This design was run with a modified .lib file in place of the original IHP SG13G2 PDK's. Gate delays, capacitances and power were changed (see the excerpt below), so these are not the results of the original IHP SG13G2. The PDK's .lef, .gds and wire RC files are unchanged.

File: src/rtl/uart_pkg.sv
// Shared constants, state encoding and helpers for the Wishbone UART.
package uart_pkg;

  localparam logic [1:0] REG_DATA   = 2'd0;
  localparam logic [1:0] REG_STATUS = 2'd1;
  localparam logic [1:0] REG_BAUD   = 2'd2;
  localparam logic [1:0] REG_CTRL   = 2'd3;

  localparam int ST_RX_AVAIL  = 0;
  localparam int ST_RX_FULL   = 1;
  localparam int ST_TX_EMPTY  = 2;
  localparam int ST_TX_FULL   = 3;
  localparam int ST_TX_BUSY   = 4;
  localparam int ST_RX_OVR    = 5;
  localparam int ST_FRAME_ERR = 6;
  localparam int ST_TX_OVF    = 7;

  localparam int CTRL_RX_IE = 0;
  localparam int CTRL_TX_IE = 1;
  localparam int CTRL_LOOP  = 2;

  localparam logic [15:0] MIN_DIV = 16'd4;

  typedef enum logic [1:0] {
    S_IDLE  = 2'd0,
    S_START = 2'd1,
    S_DATA  = 2'd2,
    S_STOP  = 2'd3
  } uart_state_e;

  function automatic logic [15:0] clamp_div(input logic [15:0] d);
    return (d < MIN_DIV) ? MIN_DIV : d;
  endfunction

endpackage

File: src/rtl/wb_uart_slave_if.sv
// Wishbone classic bus bundle between the MEM-stage master and the UART.
interface wb_uart_slave_if;
  logic [31:0] wb_adr_i;
  logic [31:0] wb_dat_i;
  logic [31:0] wb_dat_o;
  logic        wb_we_i;
  logic        wb_cyc_i;
  logic        wb_stb_i;
  logic        wb_ack_o;

  modport master (
    output wb_adr_i, wb_dat_i, wb_we_i,
    output wb_cyc_i, wb_stb_i,
    input  wb_dat_o, wb_ack_o
  );

  modport slave (
    input  wb_adr_i, wb_dat_i, wb_we_i,
    input  wb_cyc_i, wb_stb_i,
    output wb_dat_o, wb_ack_o
  );
endinterface

File: src/rtl/sync_fifo.sv
// Synchronous FIFO; pointers carry an extra wrap bit to tell full from empty.
module sync_fifo #(
  parameter  int WIDTH = 8,
  parameter  int DEPTH = 8,
  localparam int AW    = $clog2(DEPTH)
) (
  input  logic             clk,
  input  logic             rst,
  input  logic             i_push,
  input  logic [WIDTH-1:0] i_din,
  input  logic             i_pop,
  output logic [WIDTH-1:0] o_dout,
  output logic             o_full,
  output logic             o_empty,
  output logic [AW:0]      o_count
);

  logic [AW:0]      r_wp;
  logic [AW:0]      r_rp;
  logic [WIDTH-1:0] r_mem [DEPTH];
  logic             w_do_pop;
  logic             w_do_push;

  assign o_count = r_wp - r_rp;
  assign o_empty = (r_wp == r_rp);
  assign o_full  = (r_wp[AW] != r_rp[AW]) &&
                   (r_wp[AW-1:0] == r_rp[AW-1:0]);
  assign o_dout  = r_mem[r_rp[AW-1:0]];

  // a pop frees a slot, so a push into a full FIFO still lands
  assign w_do_pop  = i_pop & ~o_empty;
  assign w_do_push = i_push & (~o_full | w_do_pop);

  always_ff @(posedge clk) begin
    if (rst) begin
      r_wp <= '0;
      r_rp <= '0;
    end else begin
      if (w_do_push) r_wp <= r_wp + 1'b1;
      if (w_do_pop)  r_rp <= r_rp + 1'b1;
    end
  end

  always_ff @(posedge clk) begin
    if (w_do_push) r_mem[r_wp[AW-1:0]] <= i_din;
  end

endmodule

File: src/rtl/wb_uart_slave.sv
// Wishbone classic 8N1 UART: register block plus TX and RX bit engines.
module wb_uart_slave #(
  parameter int          FIFO_DEPTH = 8,
  parameter logic [15:0] DIV_RESET  = 16'd434
) (
  input  logic              clk,
  input  logic              rst,
  wb_uart_slave_if.slave    wb,
  input  logic              uart_rx,
  output logic              uart_tx,
  output logic              irq
);
  import uart_pkg::*;

  localparam int CW = $clog2(FIFO_DEPTH) + 1;

  logic        r_ack, r_irq;
  logic [31:0] r_dat_o;
  logic [15:0] r_div;
  logic [2:0]  r_ctrl;
  logic        r_rx_ovr, r_ferr, r_tx_ovf;
  logic        w_req, w_wr, w_rd, w_clr;
  logic [1:0]  w_off;
  logic [31:0] w_rdata;
  logic [7:0]  w_stat;

  logic          w_txf_push, w_txf_full, w_txf_empty;
  logic [7:0]    w_txf_head;
  logic [CW-1:0] w_txf_cnt;
  logic          w_rxf_push, w_rxf_pop, w_rxf_full, w_rxf_empty;
  logic [7:0]    w_rxf_head;
  logic [CW-1:0] w_rxf_cnt;

  uart_state_e r_tx_st, w_tx_st_n;
  logic [15:0] r_tx_cnt, w_tx_cnt_n, r_tx_div, w_tx_div_n;
  logic [2:0]  r_tx_bit, w_tx_bit_n;
  logic [7:0]  r_tx_sh, w_tx_sh_n;
  logic        w_tx_pop, w_tx_end, w_tx_busy, w_tx_line;

  uart_state_e r_rx_st, w_rx_st_n;
  logic [15:0] r_rx_cnt, w_rx_cnt_n, r_rx_div, w_rx_div_n;
  logic [2:0]  r_rx_bit, w_rx_bit_n;
  logic [7:0]  r_rx_sh, w_rx_sh_n;
  logic        r_rx_s1, r_rx_s2, r_rx_prev;
  logic        w_rx_src, w_rx_fall, w_rx_end, w_rx_mid, w_rx_ferr;
  logic        w_unused_bits;

  assign w_req = wb.wb_cyc_i & wb.wb_stb_i & ~r_ack;
  assign w_wr  = w_req & wb.wb_we_i;
  assign w_rd  = w_req & ~wb.wb_we_i;
  assign w_off = wb.wb_adr_i[3:2];
  assign w_clr = w_wr && (w_off == REG_STATUS);

  assign w_txf_push = w_wr && (w_off == REG_DATA);
  assign w_rxf_pop  = w_rd && (w_off == REG_DATA);

  assign wb.wb_ack_o = r_ack;
  assign wb.wb_dat_o = r_dat_o;
  assign irq         = r_irq;
  assign uart_tx     = w_tx_line;
  assign w_tx_busy   = (r_tx_st != S_IDLE);

  assign w_stat = {r_tx_ovf, r_ferr, r_rx_ovr, w_tx_busy,
                   w_txf_full, w_txf_empty, w_rxf_full, ~w_rxf_empty};

  assign w_unused_bits = ^{wb.wb_adr_i[31:4], wb.wb_adr_i[1:0],
                           wb.wb_dat_i[31:16], w_txf_cnt, w_rxf_cnt};

  always_comb begin
    w_rdata = '0;
    case (w_off)
      REG_DATA:   w_rdata = w_rxf_empty ? '0 : {24'b0, w_rxf_head};
      REG_STATUS: w_rdata = {24'b0, w_stat};
      REG_BAUD:   w_rdata = {16'b0, r_div};
      default:    w_rdata = {29'b0, r_ctrl};
    endcase
  end

  sync_fifo #(.WIDTH(8), .DEPTH(FIFO_DEPTH)) u_txf (
    .clk(clk), .rst(rst),
    .i_push(w_txf_push), .i_din(wb.wb_dat_i[7:0]),
    .i_pop(w_tx_pop), .o_dout(w_txf_head),
    .o_full(w_txf_full), .o_empty(w_txf_empty), .o_count(w_txf_cnt)
  );

  sync_fifo #(.WIDTH(8), .DEPTH(FIFO_DEPTH)) u_rxf (
    .clk(clk), .rst(rst),
    .i_push(w_rxf_push), .i_din(r_rx_sh),
    .i_pop(w_rxf_pop), .o_dout(w_rxf_head),
    .o_full(w_rxf_full), .o_empty(w_rxf_empty), .o_count(w_rxf_cnt)
  );

  // sticky flags: a same-cycle set beats a write-1-to-clear
  always_ff @(posedge clk) begin
    if (rst) begin
      r_ack    <= 1'b0;
      r_dat_o  <= '0;
      r_div    <= DIV_RESET;
      r_ctrl   <= '0;
      r_rx_ovr <= 1'b0;
      r_ferr   <= 1'b0;
      r_tx_ovf <= 1'b0;
      r_irq    <= 1'b0;
    end else begin
      r_ack   <= w_req;
      r_dat_o <= w_rd ? w_rdata : '0;
      if (w_wr && (w_off == REG_BAUD))
        r_div <= clamp_div(wb.wb_dat_i[15:0]);
      if (w_wr && (w_off == REG_CTRL))
        r_ctrl <= wb.wb_dat_i[2:0];
      r_tx_ovf <= (w_txf_push & w_txf_full & ~w_tx_pop) |
                  (r_tx_ovf & ~(w_clr & wb.wb_dat_i[ST_TX_OVF]));
      r_rx_ovr <= (w_rxf_push & w_rxf_full & ~w_rxf_pop) |
                  (r_rx_ovr & ~(w_clr & wb.wb_dat_i[ST_RX_OVR]));
      r_ferr   <= w_rx_ferr |
                  (r_ferr & ~(w_clr & wb.wb_dat_i[ST_FRAME_ERR]));
      r_irq    <= (r_ctrl[CTRL_RX_IE] & ~w_rxf_empty) |
                  (r_ctrl[CTRL_TX_IE] & w_txf_empty & ~w_tx_busy);
    end
  end

  always_ff @(posedge clk) begin
    if (rst) begin
      r_tx_st  <= S_IDLE;
      r_tx_cnt <= '0;
      r_tx_div <= DIV_RESET;
      r_tx_bit <= '0;
      r_tx_sh  <= '0;
    end else begin
      r_tx_st  <= w_tx_st_n;
      r_tx_cnt <= w_tx_cnt_n;
      r_tx_div <= w_tx_div_n;
      r_tx_bit <= w_tx_bit_n;
      r_tx_sh  <= w_tx_sh_n;
    end
  end

  assign w_tx_end = (r_tx_cnt == r_tx_div - 16'd1);

  always_comb begin
    w_tx_st_n  = r_tx_st;
    w_tx_cnt_n = r_tx_cnt + 16'd1;
    w_tx_div_n = r_tx_div;
    w_tx_bit_n = r_tx_bit;
    w_tx_sh_n  = r_tx_sh;
    w_tx_pop   = 1'b0;
    w_tx_line  = 1'b1;
    unique case (r_tx_st)
      S_IDLE: begin
        w_tx_cnt_n = '0;
        if (!w_txf_empty) begin
          w_tx_pop   = 1'b1;
          w_tx_sh_n  = w_txf_head;
          w_tx_div_n = r_div;
          w_tx_st_n  = S_START;
        end
      end
      S_START: begin
        w_tx_line = 1'b0;
        if (w_tx_end) begin
          w_tx_cnt_n = '0;
          w_tx_bit_n = '0;
          w_tx_st_n  = S_DATA;
        end
      end
      S_DATA: begin
        w_tx_line = r_tx_sh[0];
        if (w_tx_end) begin
          w_tx_cnt_n = '0;
          w_tx_sh_n  = {1'b0, r_tx_sh[7:1]};
          w_tx_bit_n = r_tx_bit + 3'd1;
          if (r_tx_bit == 3'd7) w_tx_st_n = S_STOP;
        end
      end
      S_STOP: begin
        if (w_tx_end) begin
          w_tx_cnt_n = '0;
          w_tx_st_n  = S_IDLE;
          // chain the next frame with no idle gap
          if (!w_txf_empty) begin
            w_tx_pop   = 1'b1;
            w_tx_sh_n  = w_txf_head;
            w_tx_div_n = r_div;
            w_tx_st_n  = S_START;
          end
        end
      end
      default: w_tx_st_n = S_IDLE;
    endcase
  end

  assign w_rx_src  = r_ctrl[CTRL_LOOP] ? w_tx_line : uart_rx;
  assign w_rx_fall = r_rx_prev & ~r_rx_s2;
  assign w_rx_end  = (r_rx_cnt == r_rx_div - 16'd1);
  assign w_rx_mid  = (r_rx_cnt == (r_rx_div >> 1) - 16'd1);

  always_ff @(posedge clk) begin
    if (rst) begin
      r_rx_s1   <= 1'b1;
      r_rx_s2   <= 1'b1;
      r_rx_prev <= 1'b1;
      r_rx_st   <= S_IDLE;
      r_rx_cnt  <= '0;
      r_rx_div  <= DIV_RESET;
      r_rx_bit  <= '0;
      r_rx_sh   <= '0;
    end else begin
      r_rx_s1   <= w_rx_src;
      r_rx_s2   <= r_rx_s1;
      r_rx_prev <= r_rx_s2;
      r_rx_st   <= w_rx_st_n;
      r_rx_cnt  <= w_rx_cnt_n;
      r_rx_div  <= w_rx_div_n;
      r_rx_bit  <= w_rx_bit_n;
      r_rx_sh   <= w_rx_sh_n;
    end
  end

  always_comb begin
    w_rx_st_n  = r_rx_st;
    w_rx_cnt_n = r_rx_cnt + 16'd1;
    w_rx_div_n = r_rx_div;
    w_rx_bit_n = r_rx_bit;
    w_rx_sh_n  = r_rx_sh;
    w_rxf_push = 1'b0;
    w_rx_ferr  = 1'b0;
    unique case (r_rx_st)
      S_IDLE: begin
        w_rx_cnt_n = '0;
        if (w_rx_fall) begin
          w_rx_div_n = r_div;
          w_rx_st_n  = S_START;
        end
      end
      S_START: begin
        if (w_rx_mid) begin
          w_rx_cnt_n = '0;
          w_rx_bit_n = '0;
          w_rx_st_n  = r_rx_s2 ? S_IDLE : S_DATA;
        end
      end
      S_DATA: begin
        if (w_rx_end) begin
          w_rx_cnt_n = '0;
          w_rx_sh_n  = {r_rx_s2, r_rx_sh[7:1]};
          w_rx_bit_n = r_rx_bit + 3'd1;
          if (r_rx_bit == 3'd7) w_rx_st_n = S_STOP;
        end
      end
      S_STOP: begin
        if (w_rx_end) begin
          w_rxf_push = r_rx_s2;
          w_rx_ferr  = ~r_rx_s2;
          w_rx_st_n  = S_IDLE;
        end
      end
      default: w_rx_st_n = S_IDLE;
    endcase
  end

endmodule

File: src/flat_wrapper.sv
// flat-port wrapper written by rule: the top's interface ports become plain ports
module wb_uart_slave_flat import uart_pkg::*;
#(
  parameter int          FIFO_DEPTH = 8,
  parameter logic [15:0] DIV_RESET  = 16'd434
)
  (clk, rst, uart_rx, uart_tx, irq, wb_wb_adr_i, wb_wb_dat_i, wb_wb_we_i, wb_wb_cyc_i, wb_wb_stb_i, wb_wb_dat_o, wb_wb_ack_o);
  wb_uart_slave_if wb_i ();
  input  logic clk;
  input  logic rst;
  input  logic uart_rx;
  output logic uart_tx;
  output logic irq;
  input wire logic [$bits(wb_i.wb_adr_i)-1:0] wb_wb_adr_i;
  input wire logic [$bits(wb_i.wb_dat_i)-1:0] wb_wb_dat_i;
  input wire logic [$bits(wb_i.wb_we_i)-1:0] wb_wb_we_i;
  input wire logic [$bits(wb_i.wb_cyc_i)-1:0] wb_wb_cyc_i;
  input wire logic [$bits(wb_i.wb_stb_i)-1:0] wb_wb_stb_i;
  output wire logic [$bits(wb_i.wb_dat_o)-1:0] wb_wb_dat_o;
  output wire logic [$bits(wb_i.wb_ack_o)-1:0] wb_wb_ack_o;
  assign wb_i.wb_adr_i = wb_wb_adr_i;
  assign wb_i.wb_dat_i = wb_wb_dat_i;
  assign wb_i.wb_we_i = wb_wb_we_i;
  assign wb_i.wb_cyc_i = wb_wb_cyc_i;
  assign wb_i.wb_stb_i = wb_wb_stb_i;
  assign wb_wb_dat_o = wb_i.wb_dat_o;
  assign wb_wb_ack_o = wb_i.wb_ack_o;
  wb_uart_slave #(.FIFO_DEPTH(FIFO_DEPTH), .DIV_RESET(DIV_RESET)) u_core (.clk(clk), .rst(rst), .wb(wb_i), .uart_rx(uart_rx), .uart_tx(uart_tx), .irq(irq));
endmodule
File: config.mk
export PLATFORM = ihp-sg13g2
export DESIGN_NAME = wb_uart_slave_flat
export DESIGN_NICKNAME = d
export VERILOG_FILES = /design/src/rtl/uart_pkg.sv /design/src/rtl/wb_uart_slave_if.sv /design/src/rtl/sync_fifo.sv /design/src/rtl/wb_uart_slave.sv /design/src/flat_wrapper.sv
export SDC_FILE = /design/constraint.sdc
export NUM_CORES = 1
export LEC_CHECK = 0
export ABC_CLOCK_PERIOD_IN_PS = 3100
export BUFFER_PORTS_ARGS = -buffer_cell sg13g2_buf_2
export CAP_MARGIN = 40
export CORE_ASPECT_RATIO = 1.1
export CORE_MARGIN = 20
export CORE_UTILIZATION = 45
export CTS_CLUSTER_DIAMETER = 120
export DETAILED_ROUTE_END_ITERATION = 8
export GPL_TIMING_DRIVEN = 0
export LIB_FILES = /design/modified/sg13g2_stdcell_typ_1p20V_25C.lib
export SLEW_MARGIN = 20
export SYNTH_ARGS = -nofsm -noshare
export SYNTH_HDL_FRONTEND = slang
export SYNTH_HIERARCHICAL = 1
export SYNTH_SLANG_ARGS = --single-unit
File: constraint.sdc
create_clock -name clk -period 3.1 [get_ports clk]
set_input_delay 0.62 -clock clk [delete_from_list [all_inputs] [get_ports clk]]
set_output_delay 0.62 -clock clk [all_outputs]
set_load 0.01 [all_outputs]
File: ihp-sg13g2_excerpts/config.mk
# Some lines of ihp-sg13g2/config.mk
# The design's config.mk overrides what is set with ?=.
export DONT_USE_CELLS += \
sg13g2_lgcp_1 \
sg13g2_sighold \
sg13g2_slgcp_1 \
sg13g2_dfrbp_2
export CORE_MARGIN ?= 17.5
export PLACE_DENSITY ?= 0.65
export MIN_ROUTING_LAYER    ?= Metal2
export MAX_ROUTING_LAYER    ?= Metal5
File: ihp-sg13g2_excerpts/tech.lef
# Some lines of ihp-sg13g2/lef/sg13g2_tech.lef
LAYER Metal2
  TYPE ROUTING ;
  DIRECTION VERTICAL ;
  PITCH 0.48 ;
  WIDTH 0.20 ;
END Metal2
LAYER Metal3
  TYPE ROUTING ;
  DIRECTION HORIZONTAL ;
  PITCH 0.42 ;
  WIDTH 0.20 ;
END Metal3
LAYER Metal4
  TYPE ROUTING ;
  DIRECTION VERTICAL ;
  PITCH 0.48 ;
  WIDTH 0.20 ;
END Metal4
LAYER Metal5
  TYPE ROUTING ;
  DIRECTION HORIZONTAL ;
  PITCH 0.42 ;
  WIDTH 0.20 ;
END Metal5
# Some lines of ihp-sg13g2/lef/sg13g2_stdcell.lef
SITE CoreSite
  CLASS CORE ;
  SIZE 0.48 BY 3.78 ;
END CoreSite
File: ihp-sg13g2_excerpts/setRC.tcl
# Some lines of ihp-sg13g2/setRC.tcl
# kohm/um and pF/um, for estimates until the routed wires are extracted.
set_layer_rc -layer Metal2 -resistance 2.53519E-03 -capacitance 1.69121E-04
set_layer_rc -layer Metal3 -resistance 1.54329E-03 -capacitance 1.82832E-04
set_layer_rc -layer Metal4 -resistance 6.31424E-04 -capacitance 1.66454E-04
set_layer_rc -layer Metal5 -resistance 6.84051E-04 -capacitance 8.57431E-05
set_wire_rc -signal -resistance 2.07259E-03 -capacitance 1.73072E-04
set_wire_rc -clock -resistance 2.48603E-03 -capacitance 1.44812E-04
File: ihp-sg13g2_excerpts/modified/cells.lib
/* modified .lib: these are not the original PDK's values */
/* An excerpt, not the whole library; the values are the modified ones that the flow read. It holds,
   for a selection of cell families, the type with the most instances after synthesis. It also
   covers part of the worst setup path after synthesis. Some of that path's arcs have their delay
   table, with only the index points near the path's slews and loads. Where several tables fit an
   arc's edges, the slowest sets its delay; tables that set no delay on this path are left out. The
   other tables are samples, cut to their first index points. Everything else is left out. */
/* /design/modified/sg13g2_stdcell_typ_1p20V_25C.lib (modified) */
library (sg13g2_stdcell_typ_1p20V_25C) {
  delay_model : table_lookup;
  capacitive_load_unit (1,pf);
  leakage_power_unit : "1pW";
  time_unit : "1ns";
  voltage_unit : "1V";
  input_threshold_pct_fall : 50;
  input_threshold_pct_rise : 50;
  nom_voltage : 1.2;
  output_threshold_pct_fall : 50;
  output_threshold_pct_rise : 50;
  slew_lower_threshold_pct_fall : 20;
  slew_lower_threshold_pct_rise : 20;
  slew_upper_threshold_pct_fall : 80;
  slew_upper_threshold_pct_rise : 80;
  power_lut_template (POWER_7x7ds1) {
    variable_1 : input_transition_time;
    variable_2 : total_output_net_capacitance;
  }
  lu_table_template (TIMING_DELAY_7x7ds1) {
    variable_1 : input_net_transition;
    variable_2 : total_output_net_capacitance;
  }
  power_lut_template (passive_POWER_7x1ds1) {
    variable_1 : input_transition_time;
  }
  cell (sg13g2_a21oi_1) {
    area : 9.072;
    cell_leakage_power : 123.635;
    pin (Y) {
      direction : "output";
      function : "!((A1*A2)+B1)";
      timing () {
        related_pin : "B1";
        timing_sense : negative_unate;
        timing_type : combinational;
        when : "(A1 * !A2)";
        cell_rise (TIMING_DELAY_7x7ds1) {
          index_1 ("0.0186, 0.0966");
          index_2 ("0.001, 0.0234");
          values ( \
            "0.0619525, 0.249035", \
            "0.100064, 0.298367" \
          );
        }
      }
    }
    pin (A1) {
      direction : "input";
      capacitance : 0.00259197;
      rise_capacitance : 0.00256789;
      fall_capacitance : 0.00261605;
    }
    pin (A2) {
      direction : "input";
      capacitance : 0.00262256;
      rise_capacitance : 0.00266241;
      fall_capacitance : 0.00258272;
    }
    pin (B1) {
      direction : "input";
      capacitance : 0.00247533;
      rise_capacitance : 0.00253597;
      fall_capacitance : 0.0024147;
    }
  }
  cell (sg13g2_and2_1) {
    area : 9.072;
    cell_leakage_power : 187.15;
    pin (X) {
      direction : "output";
      function : "(A*B)";
    }
    pin (A) {
      direction : "input";
      capacitance : 0.00294937;
      rise_capacitance : 0.00295147;
      fall_capacitance : 0.00294726;
    }
    pin (B) {
      direction : "input";
      capacitance : 0.0029419;
      rise_capacitance : 0.00300382;
      fall_capacitance : 0.00287998;
    }
  }
  cell (sg13g2_and3_1) {
    area : 12.7008;
    pin (X) {
      direction : "output";
      function : "(A*B*C)";
      timing () {
        related_pin : "C";
        timing_sense : positive_unate;
        timing_type : combinational;
        cell_rise (TIMING_DELAY_7x7ds1) {
          index_1 ("0.0186, 0.0966");
          index_2 ("0.001, 0.0234");
          values ( \
            "0.160627, 0.278185", \
            "0.20592, 0.324497" \
          );
        }
      }
    }
    pin (A) {
      direction : "input";
      capacitance : 0.00294144;
      rise_capacitance : 0.00293318;
      fall_capacitance : 0.00294968;
    }
    pin (B) {
      direction : "input";
      capacitance : 0.00291672;
      rise_capacitance : 0.00296557;
      fall_capacitance : 0.00286786;
    }
    pin (C) {
      direction : "input";
      capacitance : 0.00292608;
      rise_capacitance : 0.00298887;
      fall_capacitance : 0.00286329;
    }
  }
  cell (sg13g2_buf_1) {
    area : 7.2576;
    cell_leakage_power : 215.118;
    pin (X) {
      direction : "output";
      function : "A";
    }
    pin (A) {
      direction : "input";
      capacitance : 0.00230866;
      rise_capacitance : 0.00233858;
      fall_capacitance : 0.00227873;
    }
  }
  cell (sg13g2_buf_2) {
    area : 9.072;
    pin (X) {
      direction : "output";
      function : "A";
      timing () {
        related_pin : "A";
        timing_sense : positive_unate;
        timing_type : combinational;
        cell_fall (TIMING_DELAY_7x7ds1) {
          index_1 ("0.0186, 0.0966, 0.174");
          index_2 ("0.0468, 0.078");
          values ( \
            "0.133599, 0.1719", \
            "0.174562, 0.212955", \
            "0.202639, 0.241198" \
          );
        }
      }
    }
    pin (A) {
      direction : "input";
      capacitance : 0.00267165;
      rise_capacitance : 0.00271626;
      fall_capacitance : 0.00262703;
    }
  }
  cell (sg13g2_dfrbpq_1) {
    area : 48.9888;
    cell_leakage_power : 689.197;
    pin (Q) {
      direction : "output";
      function : "IQ";
      timing () {
        related_pin : "CLK";
        timing_sense : non_unate;
        timing_type : rising_edge;
        cell_rise (TIMING_DELAY_7x7ds1) {
          index_1 ("0.0186, 0.0966");
          index_2 ("0.001, 0.0234");
          values ( \
            "0.189138, 0.268083", \
            "0.234598, 0.314239" \
          );
        }
      }
    }
    pin (CLK) {
      direction : "input";
      capacitance : 0.00307434;
      rise_capacitance : 0.00329598;
      fall_capacitance : 0.00281577;
      internal_power () {
        rise_power (passive_POWER_7x1ds1) {
          index_1 ("0.0186, 0.0966");
          values ( \
            "0.0111573, 0.0107671" \
          );
        }
      }
    }
    pin (D) {
      direction : "input";
      capacitance : 0.00157578;
      rise_capacitance : 0.00156458;
      fall_capacitance : 0.00158699;
    }
    pin (RESET_B) {
      direction : "input";
      capacitance : 0.00564619;
      rise_capacitance : 0.00565721;
      fall_capacitance : 0.005637;
    }
    ff (IQ,IQN) {
      clear : "RESET_B'";
      clocked_on : "CLK";
      next_state : "D";
    }
  }
  cell (sg13g2_inv_1) {
    area : 5.4432;
    cell_leakage_power : 79.384;
    pin (Y) {
      direction : "output";
      function : "!(A)";
      timing () {
        related_pin : "A";
        timing_sense : negative_unate;
        timing_type : combinational;
        cell_rise (TIMING_DELAY_7x7ds1) {
          index_1 ("0.0186, 0.0966, 0.174");
          index_2 ("0.001, 0.0234");
          values ( \
            "0.0273511, 0.112913", \
            "0.0529784, 0.169414", \
            "0.0657809, 0.21417" \
          );
        }
      }
    }
    pin (A) {
      direction : "input";
      capacitance : 0.00260938;
      rise_capacitance : 0.00265647;
      fall_capacitance : 0.0025623;
    }
  }
  cell (sg13g2_mux2_1) {
    area : 18.144;
    cell_leakage_power : 421.24;
    pin (X) {
      direction : "output";
      function : "(!S*A0)+(S*A1)";
      timing () {
        related_pin : "S";
        timing_sense : negative_unate;
        timing_type : combinational;
        when : "(A0 * !A1)";
        cell_fall (TIMING_DELAY_7x7ds1) {
          index_1 ("0.0186, 0.0966, 0.174");
          index_2 ("0.001, 0.0234");
          values ( \
            "0.189892, 0.280417", \
            "0.235629, 0.326056", \
            "0.264774, 0.35504" \
          );
        }
      }
      internal_power () {
        related_pin : "S";
        rise_power (POWER_7x7ds1) {
          index_1 ("0.0186, 0.0966, 0.174");
          index_2 ("0.001, 0.0234");
          values ( \
            "0.0138875, 0.0144698", \
            "0.0137477, 0.0143005", \
            "0.0137, 0.0141444" \
          );
        }
      }
    }
    pin (A0) {
      direction : "input";
      capacitance : 0.00339227;
      rise_capacitance : 0.00344407;
      fall_capacitance : 0.00334046;
    }
    pin (A1) {
      direction : "input";
      capacitance : 0.00351922;
      rise_capacitance : 0.00357082;
      fall_capacitance : 0.00346763;
    }
    pin (S) {
      direction : "input";
      capacitance : 0.00616138;
      rise_capacitance : 0.00621784;
      fall_capacitance : 0.00610492;
    }
  }
  cell (sg13g2_nand2_1) {
    area : 7.2576;
    cell_leakage_power : 82.0581;
    pin (Y) {
      direction : "output";
      function : "!(A*B)";
    }
    pin (A) {
      direction : "input";
      capacitance : 0.00323224;
      rise_capacitance : 0.00327896;
      fall_capacitance : 0.00318553;
    }
    pin (B) {
      direction : "input";
      capacitance : 0.00333549;
      rise_capacitance : 0.00346755;
      fall_capacitance : 0.00320342;
    }
  }
  cell (sg13g2_nand2b_1) {
    area : 9.072;
    pin (Y) {
      direction : "output";
      function : "!(!A_N*B)";
      timing () {
        related_pin : "A_N";
        timing_sense : positive_unate;
        timing_type : combinational;
        cell_fall (TIMING_DELAY_7x7ds1) {
          index_1 ("0.0186, 0.0966, 0.174");
          index_2 ("0.001, 0.0234, 0.039");
          values ( \
            "0.0632768, 0.160273, 0.224993", \
            "0.0958067, 0.193402, 0.258277", \
            "0.115988, 0.213884, 0.278761" \
          );
        }
      }
    }
    pin (A_N) {
      direction : "input";
      capacitance : 0.00251124;
      rise_capacitance : 0.00254475;
      fall_capacitance : 0.00247773;
    }
    pin (B) {
      direction : "input";
      capacitance : 0.00338841;
      rise_capacitance : 0.00352096;
      fall_capacitance : 0.00325588;
    }
  }
  cell (sg13g2_nor2_1) {
    area : 7.2576;
    cell_leakage_power : 171.652;
    pin (Y) {
      direction : "output";
      function : "!(A+B)";
      internal_power () {
        related_pin : "B";
        rise_power (POWER_7x7ds1) {
          index_1 ("0.0186, 0.0966");
          index_2 ("0.001, 0.0234, 0.039");
          values ( \
            "0.00279114, 0.00331319, 0.00331633", \
            "0.0026869, 0.0029967, 0.00304108" \
          );
        }
      }
    }
    pin (A) {
      direction : "input";
      capacitance : 0.00389207;
      rise_capacitance : 0.00385559;
      fall_capacitance : 0.00392855;
    }
    pin (B) {
      direction : "input";
      capacitance : 0.0037364;
      rise_capacitance : 0.00383075;
      fall_capacitance : 0.00364204;
    }
  }
  cell (sg13g2_nor2b_2) {
    area : 12.7008;
    pin (Y) {
      direction : "output";
      function : "!(A+!B_N)";
      timing () {
        related_pin : "A";
        timing_sense : negative_unate;
        timing_type : combinational;
        cell_fall (TIMING_DELAY_7x7ds1) {
          index_1 ("0.174, 0.3294, 0.6408");
          index_2 ("0.001, 0.0468");
          values ( \
            "0.0652361, 0.207445", \
            "0.0816684, 0.276209", \
            "0.102871, 0.37726" \
          );
        }
      }
    }
    pin (A) {
      direction : "input";
      capacitance : 0.00725971;
      rise_capacitance : 0.00745981;
      fall_capacitance : 0.00705962;
    }
    pin (B_N) {
      direction : "input";
      capacitance : 0.003431;
      rise_capacitance : 0.00348803;
      fall_capacitance : 0.00337398;
    }
  }
  cell (sg13g2_o21ai_1) {
    area : 9.072;
    cell_leakage_power : 149.435;
    pin (Y) {
      direction : "output";
      function : "!((A1+A2)*B1)";
      timing () {
        related_pin : "B1";
        timing_sense : negative_unate;
        timing_type : combinational;
        when : "(!A1 * A2)";
        cell_fall (TIMING_DELAY_7x7ds1) {
          index_1 ("0.0186, 0.0966, 0.174");
          index_2 ("0.001, 0.0234, 0.039");
          values ( \
            "0.0296165, 0.121658, 0.183994", \
            "0.0497791, 0.159958, 0.223232", \
            "0.0604858, 0.192698, 0.260265" \
          );
        }
      }
    }
    pin (A1) {
      direction : "input";
      capacitance : 0.00337155;
      rise_capacitance : 0.00346418;
      fall_capacitance : 0.00327892;
    }
    pin (A2) {
      direction : "input";
      capacitance : 0.0033406;
      rise_capacitance : 0.00352754;
      fall_capacitance : 0.00315366;
    }
    pin (B1) {
      direction : "input";
      capacitance : 0.00320963;
      rise_capacitance : 0.00329962;
      fall_capacitance : 0.00311964;
    }
  }
  cell (sg13g2_or2_1) {
    area : 9.072;
    cell_leakage_power : 193.024;
    pin (X) {
      direction : "output";
      function : "(A+B)";
      timing () {
        related_pin : "A";
        timing_sense : positive_unate;
        timing_type : combinational;
        cell_rise (TIMING_DELAY_7x7ds1) {
          index_1 ("0.0186, 0.0966");
          index_2 ("0.001, 0.0234");
          values ( \
            "0.0698947, 0.151703", \
            "0.115978, 0.198435" \
          );
        }
      }
    }
    pin (A) {
      direction : "input";
      capacitance : 0.00249344;
      rise_capacitance : 0.00248389;
      fall_capacitance : 0.00250297;
    }
    pin (B) {
      direction : "input";
      capacitance : 0.00232009;
      rise_capacitance : 0.00237245;
      fall_capacitance : 0.00226772;
    }
  }
  cell (sg13g2_tiehi) {
    area : 7.2576;
    cell_leakage_power : 58.0661;
    pin (L_HI) {
      direction : "output";
      function : "1";
    }
  }
  cell (sg13g2_xor2_1) {
    area : 14.5152;
    cell_leakage_power : 240.262;
    pin (X) {
      direction : "output";
      function : "(A^B)";
      timing () {
        related_pin : "B";
        timing_sense : positive_unate;
        timing_type : combinational;
        when : "!A";
        cell_fall (TIMING_DELAY_7x7ds1) {
          index_1 ("0.0186, 0.0966, 0.174, 0.3294");
          index_2 ("0.001, 0.0234");
          values ( \
            "0.100396, 0.175926", \
            "0.139101, 0.216422", \
            "0.165457, 0.244724", \
            "0.202823, 0.285959" \
          );
        }
      }
    }
    pin (A) {
      direction : "input";
      capacitance : 0.00528565;
      rise_capacitance : 0.00534856;
      fall_capacitance : 0.00522273;
    }
    pin (B) {
      direction : "input";
      capacitance : 0.00472476;
      rise_capacitance : 0.00479943;
      fall_capacitance : 0.00465009;
    }
  }
}
(results with the modified .lib)
### Cells and area after synthesis, for the excerpt's cell types

Cells by type
* dfrbpq_1: count 283, area 13863.8 um2
* mux2_1: count 178, area 3229.6 um2
* nor2_1: count 119, area 863.7 um2
* nand2_1: count 90, area 653.2 um2
* buf_1: count 86, area 624.2 um2
* a21oi_1: count 80, area 725.8 um2
* xor2_1: count 51, area 740.3 um2
* nand2b_1: count 38, area 344.7 um2
* o21ai_1: count 36, area 326.6 um2
* inv_1: count 32, area 174.2 um2
* and2_1: count 25, area 226.8 um2
* or2_1: count 19, area 172.4 um2
* buf_2: count 16, area 145.2 um2
* and3_1: count 9, area 114.3 um2
* nor2b_2: count 3, area 38.1 um2
* tiehi: count 3, area 21.8 um2
* other types (27): count 373, area 5606.0 um2
* total: count 1441, area 27870.5 um2

### Worst setup path after synthesis, arc by arc

OpenSTA, ideal clock, no wires.

* kind: reg-to-reg
* clock arrival at the launching flip-flop: 0.0000 ns

Arcs
* dfrbpq_1: timing arc CLK->Q, edge in and out rise->rise, input slew 0.0000 ns, fanout 2, output load 0.0061 pF, cell delay 0.1964 ns, output arrival 0.1964 ns
* buf_1: timing arc A->X, edge in and out rise->rise, input slew 0.0446 ns, fanout 10, output load 0.0390 pF, cell delay 0.1856 ns, output arrival 0.3819 ns
* xor2_1: timing arc A->X, edge in and out rise->rise, input slew 0.1816 ns, fanout 2, output load 0.0101 pF, cell delay 0.2344 ns, output arrival 0.6164 ns
* mux2_1: timing arc S->X, edge in and out rise->fall, input slew 0.1517 ns, fanout 1, output load 0.0039 pF, cell delay 0.2680 ns, output arrival 0.8844 ns
* nor3_1: timing arc B->Y, edge in and out fall->rise, input slew 0.0526 ns, fanout 1, output load 0.0075 pF, cell delay 0.1849 ns, output arrival 1.0692 ns
* nor2b_2: timing arc A->Y, edge in and out rise->fall, input slew 0.1859 ns, fanout 3, output load 0.0121 pF, cell delay 0.1019 ns, output arrival 1.1712 ns
* nand2b_1: timing arc A_N->Y, edge in and out fall->fall, input slew 0.0731 ns, fanout 1, output load 0.0024 pF, cell delay 0.0922 ns, output arrival 1.2633 ns
* a21oi_1: timing arc B1->Y, edge in and out fall->rise, input slew 0.0366 ns, fanout 1, output load 0.0035 pF, cell delay 0.0917 ns, output arrival 1.3550 ns
* nand3_1: timing arc C->Y, edge in and out rise->fall, input slew 0.0874 ns, fanout 1, output load 0.0035 pF, cell delay 0.0965 ns, output arrival 1.4515 ns
* nor4_1: timing arc D->Y, edge in and out fall->rise, input slew 0.0655 ns, fanout 3, output load 0.0092 pF, cell delay 0.2446 ns, output arrival 1.6961 ns
* and2_1: timing arc B->X, edge in and out rise->rise, input slew 0.2881 ns, fanout 3, output load 0.0098 pF, cell delay 0.2708 ns, output arrival 1.9670 ns
* and3_1: timing arc C->X, edge in and out rise->rise, input slew 0.0908 ns, fanout 1, output load 0.0033 pF, cell delay 0.2147 ns, output arrival 2.1817 ns
* o21ai_1: timing arc B1->Y, edge in and out rise->fall, input slew 0.0528 ns, fanout 1, output load 0.0026 pF, cell delay 0.0457 ns, output arrival 2.2274 ns
* buf_2: timing arc A->X, edge in and out fall->fall, input slew 0.1130 ns, fanout 9, output load 0.0535 pF, cell delay 0.1888 ns, output arrival 2.4162 ns
* xor2_1: timing arc B->X, edge in and out fall->fall, input slew 0.1011 ns, fanout 1, output load 0.0036 pF, cell delay 0.1498 ns, output arrival 2.5659 ns
* nor2_1: timing arc B->Y, edge in and out fall->rise, input slew 0.0765 ns, fanout 1, output load 0.0016 pF, cell delay 0.0739 ns, output arrival 2.6398 ns

* arrival: 2.6398 ns
* data required time: 2.9450 ns
* path slack: 0.3052 ns

(results with the modified .lib)
==> impl_metrics.yaml <==
critical_path:
  critical_path_arrival_ps: 3160
  critPathKind: "flop to flop"
  reg2reg_setup_slack_ps: 140
  critical_path.max_stage_delay_ps: 350
  reg2reg_depth: 13
  r2r-start: "u_core/r_tx_div[0]"
  cp_max_fo: 8
  r2r_end: "u_core/u_txf/r_mem[3][6]"
  crit_slowest_cell: "or4_2"
  start_kind: "flop"
  crit_chain: "buf_16, or4_2, xnor2_1, a221oi_1, nor3_2, and3_1, a21o_2, buf_2, o21ai_1, or3_1, buf_8, buf_4, mux2_1"
  required_ps: 3290
  critPathCaptureType: "flop"
hold_path:
  hp-class: "flop to flop"
  hold_start: "u_core/r_rx_ovr"
  hold_depth: 2
  min_to: "u_core/r_rx_ovr"
routing:
  top_layer: "Metal4"
  wl_metal2_um: 29300
  drtIter0Drc: 445
  drt-total-wl_um: 51000
  metal4_length_um: 833
  dr.pass1.iters: 5
  drc_errors: 0
  avgViaCountPerCell: 5.63
  postRouteAntennaNets: 0
  metal3WireLength_um: 20900
  wl_per_cell_um: 26.8
  vias: 10700
timing:
  fanout_violations: 0
  final_hold_viol_count: 0
  worst_slew_pin_slew_ps: 568
  whs_ps: 366
  report.final.slew_viol_count: 0
  fin_crit_sh_pct: 95.6
  skew_ps: 11.0
  maxSlewHeadroom_pct: 77.3
  max_freq_ghz: 0.337
  finalSetupViolCount: 0
  fin_crit_ps: 2960
  rsz0062_at_grt: "true"
clock_network:
  cts_inserted_buffers: 45
  cts_tree: "built"
  clock-sinks: 283
  clk_path_buf_depth: 3
  cts.clk_slew.worst_paths_ps: 30
  clock_latency_ps: 350
  clockRootBuffer: "buf_8"
  cts.htree.levels: 3
  hold_buffers: 0
synthesis:
  avgSynthCellArea_um2: 19.5
  syn_inst: 1419
  synthesis.yosys.warnings: 6
  syn_area_um2: 27700
layout:
  fin_nets: 1967
  n_fill_cell: 3259
  area_growth_pct: 20.1
  seqCellArea_um2: 13900
  drive_gt1_share_pct: 11.2
  antenna-diode-count: 0
  fin_cells: 1901
  multi_input_area_um2: 11900
  postLayoutCoreUtil_pct: 54.7
run_status:
  outcome: "finished clean"
global_route:
  grt_max_degree: 9
  grt_pass1_vias: 11100
  grtUsageTotal_pct: 7.96
  antenna_found_initial: 0
  globalRouteOverflowTotal: 0
  grt_pass1_wl_um: 77700
pwr:
  p_leak_nw: 2160
  power.switching_mw: 1.34
  switching_share_pct: 14.2
  combPwrFrac_pct: 3.2
  pwr-share-seq_pct: 53.3
  p_clk_share_pct: 43.5
  ir_worst_vdd_v: 0.0131
  p_per_area_nw_per_um2: 284
  p_int_mw: 8.11
die:
  die_x_um: 276
  core.rowCount: 68
  num_tap_cells: 0
  design.core.area_um2: 60700
  die_area_um2: 82900
  ioPinCount: 105
  die_h_um: 300
  initial_core_util_pct: 45.6
placed_design:
  routabilityCongestion: 0.477
  portBuffers: 39
  dp_hpwl_um: 37900
  dp.cells: 1809
flow_run:
  max_cap_violations: 0
-- repair_timing --
action                                  4_1_cts  5_1_grt
setup buffers                                28       16
endpoints found under the hold margin         0        0
gates resized for setup                      23       30
gates cloned                                  0        0
pin swaps                                    11       23
endpoints found under the setup margin      132      129
-- flip-flops by register name (all words and copies together) (netlist names), 8 cells and up, named ones only --
name,cells
u_core/r_rx_sh,8
u_core/r_tx_sh,8
u_core/wb.wb_dat_o,16
u_core/u_rxf/r_mem,64
u_core/r_tx_div,16
u_core/r_tx_cnt,16
u_core/r_div,16
u_core/r_rx_div,16
u_core/u_txf/r_mem,64
u_core/r_rx_cnt,16
-- per-stage QoR --
stage / power, mW / setup WS, ps / TNS (ps) / cell area [um2]
after floorplan: 5.30 / 305 / 0 / 29800
after global placement: 5.36 / -436 / -13160 / 30100
after detailed placement: 5.38 / -835 / -36130 / 30600
after CTS: 9.48 / 27.1 / 0 / 32900
after global routing: 9.64 / -2.34 / -4.17 / 33200
final: 9.45 / 136 / 0 / 33200
-- critical path: cells and delay by family (launching register included) --
kind	cells	cell delay [ps]
DFF	1	240
AOI/OAI and AO/OA	3	780
and+or+nand+nor	4	860
muxes	1	260
xor gates and xnor gates	1	140
buffers and inverters	4	530
-- cell type report --
type	count	share of cell area, %
Timing Repair Buffer	138	3.84
Clock inverter	1	0.0328
Tie cell	299	6.53
Sequential cell	283	41.7
Multi-Input combinational cell	949	35.9
Buffer	150	5.31
Clock buffer	50	6.13
Inverter	31	0.514
-- power groups by stage --
| stage | Combinational [mW] | Clock [mW] | Sequential [mW] |
|---|---|---|---|
| 2_1_floorplan | 0.225 | 0 | 5.07 |
| 3_3_place_gp | 0.286 | 0 | 5.08 |
| 3_5_place_dp | 0.299 | 0 | 5.08 |
| 4_1_cts | 0.301 | 4.15 | 5.03 |
| 5_1_grt | 0.336 | 4.27 | 5.03 |
| 6_report | 0.306 | 4.11 | 5.03 |
-- worst max path at each step --
stage	from	to	slack, ps	depth (start not counted)
floorplan	u_core/r_rx_div[10]	u_core/u_rxf/r_wp[3]	310	15
global route	u_core/r_tx_div[0]	u_core/u_txf/r_mem[3][6]	-2	13
detailed placement	u_core/r_rx_div[10]	u_core/u_rxf/r_wp[3]	-830	17
global placement	u_core/r_rx_div[1]	u_core/u_rxf/r_wp[3]	-440	15
finish	u_core/r_tx_div[0]	u_core/u_txf/r_mem[3][6]	140	13
CTS	u_core/r_rx_div[7]	u_core/u_rxf/r_wp[3]	30	17
-- layer usage --
layer   vias to the layer above  global-route usage, %
Metal1                     5796                      -
Metal2                     4737                   20.9
Metal3                      177                   11.9
Metal4                        0                 0.0781
Metal5                        -                      0
-- layout by cell type, fill, tap and decap left out, types with 41 or more instances in the layout --
cell type	n
buf_1	162
nand2_1	88
dfrbpq_1	282
xnor2_1	44
tiehi	283
buf_16	43
xor2_1	49
nor2_1	117
nor2b_1	46
a21oi_1	75
mux2_1	178
buf_2	65
buf_8	41
Note: power is estimated with default switching activity, not from simulation.
